### src/rtl/btn_pkg.sv
// ============================================================================
//  Module      : btn_pkg
//  Description : Shared constants for the pushbutton conditioning slice:
//                debounce FSM state encodings and stability-window defaults.
//  Contents    : c_ST_W, c_REL_IDLE .. c_PRS_WAIT, c_STABLE_CYCLES_BOARD,
//                c_STABLE_CYCLES_SIM
//  Revision    : 1.0 - initial release
// ============================================================================
`default_nettype none

package btn_pkg;

    // Debounce FSM state encoding
    localparam int         c_ST_W     = 2;
    localparam logic [1:0] c_REL_IDLE = 2'd0;
    localparam logic [1:0] c_REL_WAIT = 2'd1;
    localparam logic [1:0] c_PRS_IDLE = 2'd2;
    localparam logic [1:0] c_PRS_WAIT = 2'd3;

    // 20 ms stability window on the 50 MHz board clock
    localparam int c_STABLE_CYCLES_BOARD = 1000000;
    // Short window so simulations stay fast
    localparam int c_STABLE_CYCLES_SIM   = 4;

endpackage : btn_pkg

`default_nettype wire

### src/rtl/sync_2ff.sv
// ============================================================================
//  Module      : sync_2ff
//  Description : Two-flop synchroniser for asynchronous inputs, with a
//                synchronous reset that loads a parameterised idle value so
//                an idle pin does not look like activity after reset.
//  Ports       : clk  - system clock
//                rst  - synchronous active-high reset
//                i_d  - asynchronous input(s)
//                o_q  - synchronised output(s)
//  Revision    : 1.0 - initial release
// ============================================================================
`default_nettype none

module sync_2ff #(
    parameter int               WIDTH    = 1,
    parameter logic [WIDTH-1:0] IDLE_VAL = '0
) (
    input  logic             clk,
    input  logic             rst,
    input  logic [WIDTH-1:0] i_d,
    output logic [WIDTH-1:0] o_q
);

    logic [WIDTH-1:0] r_sync1;
    logic [WIDTH-1:0] r_sync2;

    // The raw input lands directly in r_sync1; nothing combinational sits
    // in front of the first flop.
    always_ff @(posedge clk) begin
        if (rst) begin
            r_sync1 <= IDLE_VAL;
            r_sync2 <= IDLE_VAL;
        end else begin
            r_sync1 <= i_d;
            r_sync2 <= r_sync1;
        end
    end

    assign o_q = r_sync2;

endmodule : sync_2ff

`default_nettype wire

### src/rtl/btn_debounce.sv
// ============================================================================
//  Module      : btn_debounce
//  Description : Pushbutton conditioner. Synchronises the raw pin, rejects
//                bounce shorter than STABLE_CYCLES and presents a clean
//                active-high level plus one-cycle press/release strobes.
//  Ports       : clk       - system clock
//                reset     - synchronous active-high reset
//                btn_raw   - asynchronous pushbutton pin
//                btn_level - debounced level, 1 = pressed
//                btn_rise  - one-cycle strobe on accepted press
//                btn_fall  - one-cycle strobe on accepted release
//  Revision    : 1.0 - initial release
// ============================================================================
`default_nettype none

module btn_debounce
    import btn_pkg::*;
#(
    parameter int STABLE_CYCLES = c_STABLE_CYCLES_BOARD,
    parameter bit ACTIVE_LOW    = 1'b1,
    parameter int CNT_W         = $clog2(STABLE_CYCLES)
) (
    input  logic clk,
    input  logic reset,
    input  logic btn_raw,
    output logic btn_level,
    output logic btn_rise,
    output logic btn_fall
);

    // Pin value while the button is released
    localparam logic             c_PIN_IDLE = ACTIVE_LOW ? 1'b1 : 1'b0;
    localparam logic [CNT_W-1:0] c_CNT_LAST = CNT_W'(STABLE_CYCLES - 1);
    localparam logic [CNT_W-1:0] c_CNT_ONE  = CNT_W'(1);

    logic              w_sync;
    logic              w_pressed;
    logic [c_ST_W-1:0] r_state;
    logic [CNT_W-1:0]  r_cnt;
    logic              r_level;
    logic              r_rise;
    logic              r_fall;

    sync_2ff #(
        .WIDTH    (1),
        .IDLE_VAL (c_PIN_IDLE)
    ) u_sync (
        .clk (clk),
        .rst (reset),
        .i_d (btn_raw),
        .o_q (w_sync)
    );

    // Normalised: 1 means the button is physically pressed
    assign w_pressed = ACTIVE_LOW ? ~w_sync : w_sync;

    // The counter holds how many consecutive cycles the candidate value has
    // been seen, so entering a WAIT state loads 1 and acceptance happens when
    // the STABLE_CYCLES-th consecutive sample arrives.
    always_ff @(posedge clk) begin
        if (reset) begin
            r_state <= c_REL_IDLE;
            r_cnt   <= '0;
            r_level <= 1'b0;
            r_rise  <= 1'b0;
            r_fall  <= 1'b0;
        end else begin
            r_rise <= 1'b0;
            r_fall <= 1'b0;
            case (r_state)
                c_REL_IDLE: begin
                    r_cnt <= '0;
                    if (w_pressed) begin
                        r_state <= c_REL_WAIT;
                        r_cnt   <= c_CNT_ONE;
                    end
                end
                c_REL_WAIT: begin
                    if (!w_pressed) begin
                        r_state <= c_REL_IDLE;
                        r_cnt   <= '0;
                    end else if (r_cnt == c_CNT_LAST) begin
                        r_state <= c_PRS_IDLE;
                        r_cnt   <= '0;
                        r_level <= 1'b1;
                        r_rise  <= 1'b1;
                    end else begin
                        r_cnt <= r_cnt + c_CNT_ONE;
                    end
                end
                c_PRS_IDLE: begin
                    r_cnt <= '0;
                    if (!w_pressed) begin
                        r_state <= c_PRS_WAIT;
                        r_cnt   <= c_CNT_ONE;
                    end
                end
                c_PRS_WAIT: begin
                    if (w_pressed) begin
                        r_state <= c_PRS_IDLE;
                        r_cnt   <= '0;
                    end else if (r_cnt == c_CNT_LAST) begin
                        r_state <= c_REL_IDLE;
                        r_cnt   <= '0;
                        r_level <= 1'b0;
                        r_fall  <= 1'b1;
                    end else begin
                        r_cnt <= r_cnt + c_CNT_ONE;
                    end
                end
                default: begin
                    r_state <= c_REL_IDLE;
                    r_cnt   <= '0;
                end
            endcase
        end
    end

    assign btn_level = r_level;
    assign btn_rise  = r_rise;
    assign btn_fall  = r_fall;

endmodule : btn_debounce

`default_nettype wire

### config.mk
export PLATFORM = asap7
export DESIGN_NAME = btn_debounce
export DESIGN_NICKNAME = d
export VERILOG_FILES = /design/src/rtl/btn_pkg.sv /design/src/rtl/sync_2ff.sv /design/src/rtl/btn_debounce.sv
export SDC_FILE = /design/constraint.sdc
export NUM_CORES = 1
export LEC_CHECK = 0
export BUFFER_PORTS_ARGS = -buffer_cell BUFx2_ASAP7_75t_R
export CORE_AREA = 1 1 8.2 8.4
export CORNER = BC
export CTS_CLUSTER_DIAMETER = 15
export DETAILED_ROUTE_END_ITERATION = 6
export DIE_AREA = 0 0 9.2 9.4
export PLACE_DENSITY = 0.52
export SYNTH_ARGS = -nofsm -noshare
export SYNTH_HDL_FRONTEND = slang
export SYNTH_SLANG_ARGS = --single-unit
### constraint.sdc
# times in ps, capacitances in fF
create_clock -name clk -period 227 [get_ports clk]
set_clock_uncertainty 15 [all_clocks]
set_input_delay 11.35 -clock clk [delete_from_list [all_inputs] [get_ports clk]]
set_output_delay 11.35 -clock clk [all_outputs]
set_load 3 [all_outputs]
==> flow_metrics.tcl, run 1 <==
set metrics [dict create \
    area_growth_pct 18.50 \
    ir_worst_vdd_uv 3063 \
    arrival_ps 235 \
    synth_seq_area_share 0.4542 \
    cts_resized 0 \
    post_drt_via_cell_ratio 5.472 \
    timing.critical_path.from_type "register" \
    insertion_delay_ps 41 \
    dieWidth_um 9.200 \
    stdcell_area_um2 20.54 \
    maxSlewHeadroom 0.8738 \
    status "finished, final reports clean" \
    first_iter_violations 18 \
    design_power_total_w 0.0002818 \
    crit_path_max_fanout 7 \
    end_kind "register" \
    yosysWarnings 1 \
    rrSetupSlack_ps 13 \
    cp_data_required_time_ps 249 \
    tightest_slew_ps 40.38 \
    dieHeight_um 9.400 \
    finalSetupTns_ps 0 \
    clockPowerShare 0.307 \
    cts_hold_buf 6 \
    r2r.worst_path.cells 5 \
    setup-violations-final 0 \
    synth_top_area_cell "DFFHQNx1" \
    worstHoldPathType "in2reg" \
    grt_max_degree 18 \
    hpwl_um 192.9 \
    layout_common_cells "DFFHQNx1 (27), BUFx2 (14), BUFx3 (13), NAND2x1 (12), AND3x1 (12)" \
    place_area_um2 19.77 \
    dieArea_um2 86.48 \
    routed_wl_um 255 \
    grt-ovfl-total 0 \
    r2r-end "btn_rise" \
    setup.worst_path.end "btn_rise" \
    initial_core_util 0.3336 \
    p_sw_frac 0.2496 \
    seqPwrFrac 0.647 \
    synth_top_area_frac 0.4542 \
    antenna_cells 0 \
    synth_nets 125 \
    antenna_left 0 \
    net-switching-power_w 0.00007033 \
    power.internal_w 0.0002114 \
    combPwrFrac 0.046 \
    final_nets 149 \
    drc 0 \
    rows 27 \
    drive_gt1_frac 0.4069 \
    postCtsSetupRepairBufs 0 \
    final_util 0.3953 \
    cp-startpoint "r_cnt[3]" \
    period_needed_ps 213.6 \
    clk_path_buf_depth 2 \
    clk_pin_slew_ps 40 \
    avgSynthCellArea_um2 0.1421 \
    clock-root-buffer "BUFx2" \
    core_um2 51.96 \
    grt.total_usage 0.03909 \
    io_buffers 5 \
    p_leak_nw 13.34 \
    max_freq_mhz 4682 \
    holdWs_ps 1.618 \
    vias 1089 \
    routedWlPerCell_um 1.281 \
    numCtsBuffers 3 \
    syn_area_um2 17.34 \
    drv_cap 0 \
    layout_commonest_cell "DFFHQNx1" \
    hold_viol 0 \
    drt-pass1-iter-count 2 \
    synth.lib_cells_used.distinct 28 \
    critPathKind "reg2reg" \
    cts_tree "done" \
    grt_pass1_vias 1081 \
    netlist_instances 122 \
    fin_crit_sh 0.9409 \
    ys_ff_latch 27 \
    rsz0062_at_grt "no" \
    gp_congestion 0.4930 \
    cts_htree_levels 1 \
    powerDensity_mw_per_mm2 13720 \
    synth.area.top_cells "DFFHQNx1 (45%), AND3x1 (6.1%), NAND2x1 (6.1%), AND2x4 (4.2%), OR3x1 (4.0%)" \
    slew_violations 0 \
    r2r_start "r_cnt[3]" \
    grt_pass1_wl_um 440 \
    ios 6 \
    cts_sinks 27 \
]
[synthesized netlist by cell type (all sizes together)]
cell / number
DFFHQN: 27
AND3: 15
INV: 12
NAND2: 12
OR3: 12
OR4: 7
AND2: 6
OR2: 6
BUF: 5
OAI21: 5
XOR2: 4
OA211: 3
OR5: 3
AOI21: 1
NAND3: 1
NOR3: 1
OA21: 1
XNOR2: 1
[worst max-delay path, stage by stage (launching register included)]
cell and delay (ps):
DFFHQNx1 48, OR5x1 42, OR4x1 30, OR4x2 42
OR3x2 28, INVx2 5
[registers in the layout, summed over array words and instances (netlist names)]
signal,cells
btn_rise,1
r_cnt,20
u_sync.r_sync1,1
btn_fall,1
r_state,2
u_sync.o_q,1
btn_level,1
[cell families after synthesis]
| group | count (synthesis) | share of synthesized area |
|---|---|---|
| compound gates | 10 | 0.06644 |
| xor+xnor | 5 | 0.04626 |
| buf+inv | 17 | 0.06897 |
| flops | 27 | 0.4542 |
| simple gates | 63 | 0.3642 |
[worst min path at each step]
stage	startpoint	to	cells past startpoint
CTS	btn_raw	u_sync.r_sync1	5
detailed placement	btn_raw	u_sync.r_sync1	2
global route	btn_raw	u_sync.r_sync1	5
floorplan	btn_raw	u_sync.r_sync1	1
finish	btn_raw	u_sync.r_sync1	5
global placement	btn_raw	u_sync.r_sync1	2
[power groups by stage]
stage / registers (W) / logic [W] / clock network, W
after floorplan: 0.000189 / 0.00000825 / 0
after global placement: 0.000189 / 0.0000108 / 0
after detailed placement: 0.000189 / 0.0000108 / 0
after CTS: 0.000182 / 0.0000130 / 0.0000882
after global routing: 0.000183 / 0.0000135 / 0.0000917
final: 0.000182 / 0.0000130 / 0.0000865
[cell type report]
class                   count  area, µm²
clock inverters             1     0.1166
flip-flops and latches     27      7.873
fillers                   252      31.42
multi-input cells          78      8.267
inverters                  12     0.5540
well taps                  54      1.575
repair buffers             24      1.939
clock buffers               3     0.2187
[layer usage]
| layer | GRT usage | vias to the layer above | wire (µm) |
|---|---|---|---|
| M1 | - | 459 | - |
| M2 | 0.08155 | 588 | 109 |
| M3 | 0.08062 | 40 | 125 |
| M4 | 0.01956 | 2 | 18 |
| M5 | 0.007466 | 0 | 1 |
| M6 | 0 | 0 | 0 |
| M7 | 0 | - | 0 |
[stage by stage]
step	worst slack, ps	std cells
after CTS	11.79	199
after floorplan	1.263	122
after global routing	9.367	199
after global placement	12.72	189
after detailed placement	9.932	189
final	13.42	199
Power figures use the tool's default switching activity.
==> inputs of run 2 (changes only) <==
--- a/config.mk
+++ b/config.mk
@@ -14,4 +14,6 @@
 export PLACE_DENSITY = 0.52
 export SYNTH_ARGS = -nofsm -noshare
 export SYNTH_HDL_FRONTEND = slang
+export SYNTH_HIERARCHICAL = 1
+export SYNTH_MINIMUM_KEEP_SIZE = 0
 export SYNTH_SLANG_ARGS = --single-unit
==> flow_metrics.tcl, run 2 <==
set metrics [dict create \
    status "finished, final reports clean" \
    synth_adder_area_share 0 \
    grt_pass1_wl_um 470 \
    cpMaxStageDelayCell "OR5x2" \
    ys_ff_latch 27 \
    synthSimpleGateAreaFrac 0.3895 \
    drive_gt1_frac 0.3774 \
    final_util 0.4141 \
    final_nets 163 \
    gp_congestion 0.5275 \
    wl_m3_um 134 \
    tightest_slew_ps 39.10 \
    synth_top_area_frac 0.4572 \
    power.internal_w 0.0002073 \
    seqPwrFrac 0.680 \
    rsz0062_at_grt "yes" \
    synth_seq_area_share 0.4572 \
    layout_commonest_cell "DFFHQNx1" \
    cpPeakStageDelay_ps 43 \
    net-switching-power_w 0.00005685 \
    insertion_delay_ps 38 \
    end_kind "register" \
    p_sw_frac 0.2152 \
    drc 0 \
    max_freq_mhz 4471 \
    fillers 256 \
    cts_tree "done" \
    core_um2 51.96 \
    drt-pass1-iter-count 4 \
    yosysWarnings 33 \
    place_area_um2 20.22 \
    grt_max_degree 15 \
    synth_comb_area_leader "simple AND/OR/NAND/NOR gates" \
    routed_wl_um 266 \
    clk_path_buf_depth 2 \
    dieArea_um2 86.48 \
    slew_violations 0 \
    netlist_instances 126 \
    area_growth_pct 24.98 \
    design_power_total_w 0.0002641 \
    timing.critical_path.from_type "register" \
    grt_pass1_vias 1140 \
    synth_nets 129 \
    ys.flop_type "DFFHQNx1" \
    fin_crit_sh 0.9852 \
    rows 27 \
    maxSlewHeadroom 0.8778 \
    hold_viol 0 \
    stdcell_area_um2 21.52 \
    synth.lib_cells_used.distinct 28 \
    wl_m2_um 119 \
    combPwrFrac 0.031 \
    antenna_left 0 \
    powerDensity_mw_per_mm2 12270 \
    dieWidth_um 9.200 \
    top_regs "r_cnt x20, r_state x2" \
    syn_area_um2 17.22 \
    routedWlPerCell_um 1.249 \
    numCtsBuffers 3 \
    clockPowerShare 0.290 \
    grt.total_usage 0.04075 \
    vias 1137 \
    largest_reg_flops 20 \
    first_iter_violations 33 \
    path_cells "OR5x2 -> OR4x2 -> BUFx6f -> OR3x4 -> NAND2x1 -> AND3x1" \
    setup-violations-final 0 \
    avgSynthCellArea_um2 0.1367 \
    synthTopCellsByCount "DFFHQNx1 (27), AND3x1 (19), INVx1 (15)" \
    synth_most_common_cell "DFFHQNx1" \
    cts_htree_levels 1 \
    ios 6 \
    dr_wl_m4_um 9 \
    arrival_ps 238 \
    antenna_cells 0 \
    clk_pin_slew_ps 31 \
    synth_compound_gate_area_share 0.06859 \
    hpwl_um 201.3 \
    clock-root-buffer "BUFx2" \
    io_buffers 5 \
    synth_top_area_cell "DFFHQNx1" \
    layout_common_cells "DFFHQNx1 (27), AND3x1 (19), BUFx3 (18), BUFx2 (16), INVx1 (15)" \
    crit_path_max_fanout 5 \
    critPathKind "reg2reg" \
    async_flop_share 0 \
    p_leak_nw 14.46 \
    period_needed_ps 223.6 \
    post_drt_via_cell_ratio 5.338 \
    drv_cap 0 \
    synth.area.top_cells "DFFHQNx1 (46%), AND3x1 (9.7%), NAND2x1 (7.1%), INVx1 (3.8%), AND4x1 (3.0%)" \
    top_register "r_cnt" \
    grt-ovfl-total 0 \
    ir_worst_vdd_uv 2515 \
    worstHoldPathType "in2reg" \
    cp_data_required_time_ps 241 \
    cts_sinks 27 \
    synth-xor-area-share 0.03726 \
    initial_core_util 0.3314 \
    holdWs_ps 7.387 \
    dieHeight_um 9.400 \
]
## run 2: timing repair
action,in CTS,in global routing
setup buffers,2,3
resized for setup,0,1
pin swaps,1,5
endpoints found under the setup margin,3,3
endpoints found under the hold margin,8,0
hold buffers,7,0
## run 2: path summary, 6_finish.rpt
| path | from | end | slack [ps] | cells past startpoint |
|---|---|---|---|---|
| max reg2reg | r_cnt[4] | r_cnt[14] | 3 | 6 |
| max | r_cnt[4] | r_cnt[14] | 3 | 6 |
| min | btn_raw | u_sync/r_sync1 | 7 | 5 |
| min reg2reg | u_sync/r_sync1 | u_sync/o_q | 17 | 1 |
## run 2: cell type report
cell class / count / area [µm²] / share of cell area
Sequential cell: 27 / 7.873 / 0.3659
Tap cell: 54 / 1.575 / 0.07317
Timing Repair Buffer: 31 / 2.595 / 0.1206
Clock buffer: 4 / 0.2916 / 0.01355
Inverter: 15 / 0.6561 / 0.03049
Multi-Input combinational cell: 82 / 8.529 / 0.3963
## run 2: worst max-delay path, delay by kind of cell, from the launching register on
family                 cells  cell delay [ps]
buffers and inverters      1               16
DFF                        1               42
and+or+nand+nor            5              141
## run 2: metal layers
layer  track usage  share of wire
M2         0.09160           0.45
M5         0.01344         0.0075
M7               0              0
M3         0.08355           0.50
M4        0.008384          0.034
M6               0              0
## run 2: power groups by stage
stage	Combinational, W	Sequential, W	Clock [W]
after floorplan	0.00000376	0.000187	0
after global placement	0.00000585	0.000187	0
after detailed placement	0.00000588	0.000187	0
after CTS	0.00000814	0.000180	0.0000789
after global routing	0.00000850	0.000180	0.0000832
final	0.00000811	0.000180	0.0000765
## run 2: cell families after synthesis
family | count (synthesis)
AND/OR/NAND/NOR | 69
flip-flops | 27
buffers and inverters | 17
AO/OA/AOI/OAI | 9
XOR/XNOR | 4
## run 2: metrics by stage
step,TNS [ps],worst slack (ps),instances
final,0,3.351,213
after global routing,-1.925,-1.275,213
after CTS,0,0.9825,210
after detailed placement,-21.44,-7.546,197
after global placement,-13.86,-5.171,197
after floorplan,-10.01,-9.925,126
==> inputs of run 3 (changes only) <==
==> constraint.sdc (replaced) <==
# times in ps, capacitances in fF
create_clock -name clk -period 227 [get_ports clk]
set_clock_uncertainty 15 [all_clocks]
set_input_delay 22.7 -clock clk [delete_from_list [all_inputs] [get_ports clk]]
set_output_delay 22.7 -clock clk [all_outputs]
set_load 3 [all_outputs]
==> flow_metrics.tcl, run 3 (synthesis results as in run 2) <==
set metrics [dict create \
    initial_core_util 0.3314 \
    final_nets 161 \
    grt_pass1_vias 1133 \
    grt-ovfl-total 0 \
    wl_m3_um 133 \
    period_needed_ps 223.7 \
    worst_slack_ps 3.336 \
    cts_sinks 27 \
    tightest_slew_ps 39.10 \
    grt_max_degree 15 \
    layout_common_cells "DFFHQNx1 (27), AND3x1 (19), BUFx3 (18), INVx1 (15)" \
    rsz0062_at_grt "yes" \
    place_area_um2 20.22 \
    dieWidth_um 9.200 \
    drt-pass1-iter-count 4 \
    r2r-end "r_cnt[14]" \
    power.internal_w 0.0002070 \
    core_um2 51.96 \
    clockPowerShare 0.290 \
    grt.total_usage 0.04058 \
    maxSlewHeadroom 0.8778 \
    wl_m2_um 119 \
    cp_data_required_time_ps 241 \
    insertion_delay_ps 38 \
    top_register "r_cnt" \
    top_regs "r_cnt x20, r_state x2" \
    dieHeight_um 9.400 \
    arrival_ps 238 \
    r2r.worst_path.cells 6 \
    seqPwrFrac 0.681 \
    slew_violations 0 \
    highest_layer "M5" \
    clk_path_buf_depth 2 \
    clk_pin_slew_ps 34 \
    dr_wl_m4_um 8 \
    p_sw_frac 0.2151 \
    path_buf_inv 1 \
    drive_gt1_frac 0.3694 \
    first_iter_violations 34 \
    cp_top_family "simple AND/OR/NAND/NOR gates" \
    p_leak_nw 14.35 \
    grt_pass1_wl_um 469 \
    finalSetupTns_ps 0 \
    routedWlPerCell_um 1.251 \
    status "finished, final reports clean" \
    antenna_left 0 \
    antenna_cells 0 \
    io_buffers 5 \
    preCtsSetupSlack_ps -7.546 \
    setup-violations-final 0 \
    cp-startpoint "r_cnt[4]" \
    critPathKind "reg2reg" \
    stdcell_area_um2 21.37 \
    powerDensity_mw_per_mm2 12340 \
    min_to "r_state[1]" \
    cpMaxStageDelayCell "OR5x2" \
    holdWs_ps 1.573 \
    end_kind "register" \
    combPwrFrac 0.029 \
    hpwl_um 201.3 \
    vias 1127 \
    design_power_total_w 0.0002637 \
    fin_crit_sh 0.9853 \
    routed_wl_um 264 \
    hold_viol 0 \
    worstHoldPathType "in2reg" \
    drc 0 \
    clock-root-buffer "BUFx2" \
    largest_reg_flops 20 \
    drv_cap 0 \
    post_drt_via_cell_ratio 5.341 \
    net-switching-power_w 0.00005674 \
    area_growth_pct 24.13 \
    ios 6 \
    numCtsBuffers 3 \
    min_from "reset" \
    dieArea_um2 86.48 \
    timing.critical_path.from_type "register" \
    cts_tree "done" \
    layout_commonest_cell "DFFHQNx1" \
    rows 27 \
    cts_htree_levels 1 \
    gp_congestion 0.5275 \
    ir_worst_vdd_uv 2513 \
    path_cells "OR5x2 -> OR4x2 -> BUFx6f -> OR3x4 -> NAND2x1 -> AND3x1" \
    cpPeakStageDelay_ps 43 \
    rrSetupSlack_ps 3 \
    crit_path_max_fanout 5 \
    max_freq_mhz 4471 \
    r2r_start "r_cnt[4]" \
    min_path_cells 4 \
]
==> run 3: cell type report <==
class / instances / area (µm²)
clock buffer: 4 / 0.2916
multi-input combinational: 82 / 8.529
timing repair buffer: 29 / 2.449
fill: 257 / 30.59
inverter: 15 / 0.6561
tap: 54 / 1.575
sequential: 27 / 7.873
==> run 3: how the worst max path moves through the flow <==
stage	end	cells after the start	slack (ps)
global route	r_cnt[14]	6	-1
floorplan	r_cnt[18]	5	-10
global placement	r_cnt[14]	6	-5
finish	r_cnt[14]	6	3
CTS	r_cnt[14]	6	1
detailed placement	r_cnt[14]	6	-8
==> run 3: routing by layer <==
layer	vias up	track usage
M3	17	0.08355
M2	614	0.09076
M1	492	-
M5	0	0.01344
M6	0	0
M7	-	0
M4	4	0.008384
==> run 3: stage by stage <==
stage,util,std cells
floorplan,-,126
detailed placement,0.3892,197
global route,0.4113,211
finish,0.4113,211
CTS,0.4052,208
global placement,0.3892,197
==> run 3: tightest hold or removal path: stages <==
cell,delay (ps)
BUFx2,10
BUFx2,15
BUFx2,15
AOI211x1,6
==> run 3: repair_timing <==
action                     4_1_cts  5_1_grt
setup endpoints to repair        3        3
hold endpoints to repair         8        0
setup buffers                    2        3
pin swaps                        1        5
hold buffers                     5        0
resized for setup                0        1
==> run 3: power groups by stage <==
stage	logic, W	clock network, W	registers [W]
2_1_floorplan	0.00000376	0	0.000187
3_3_place_gp	0.00000585	0	0.000187
3_5_place_dp	0.00000588	0	0.000187
4_1_cts	0.00000777	0.0000789	0.000180
5_1_grt	0.00000813	0.0000832	0.000180
6_report	0.00000775	0.0000765	0.000180
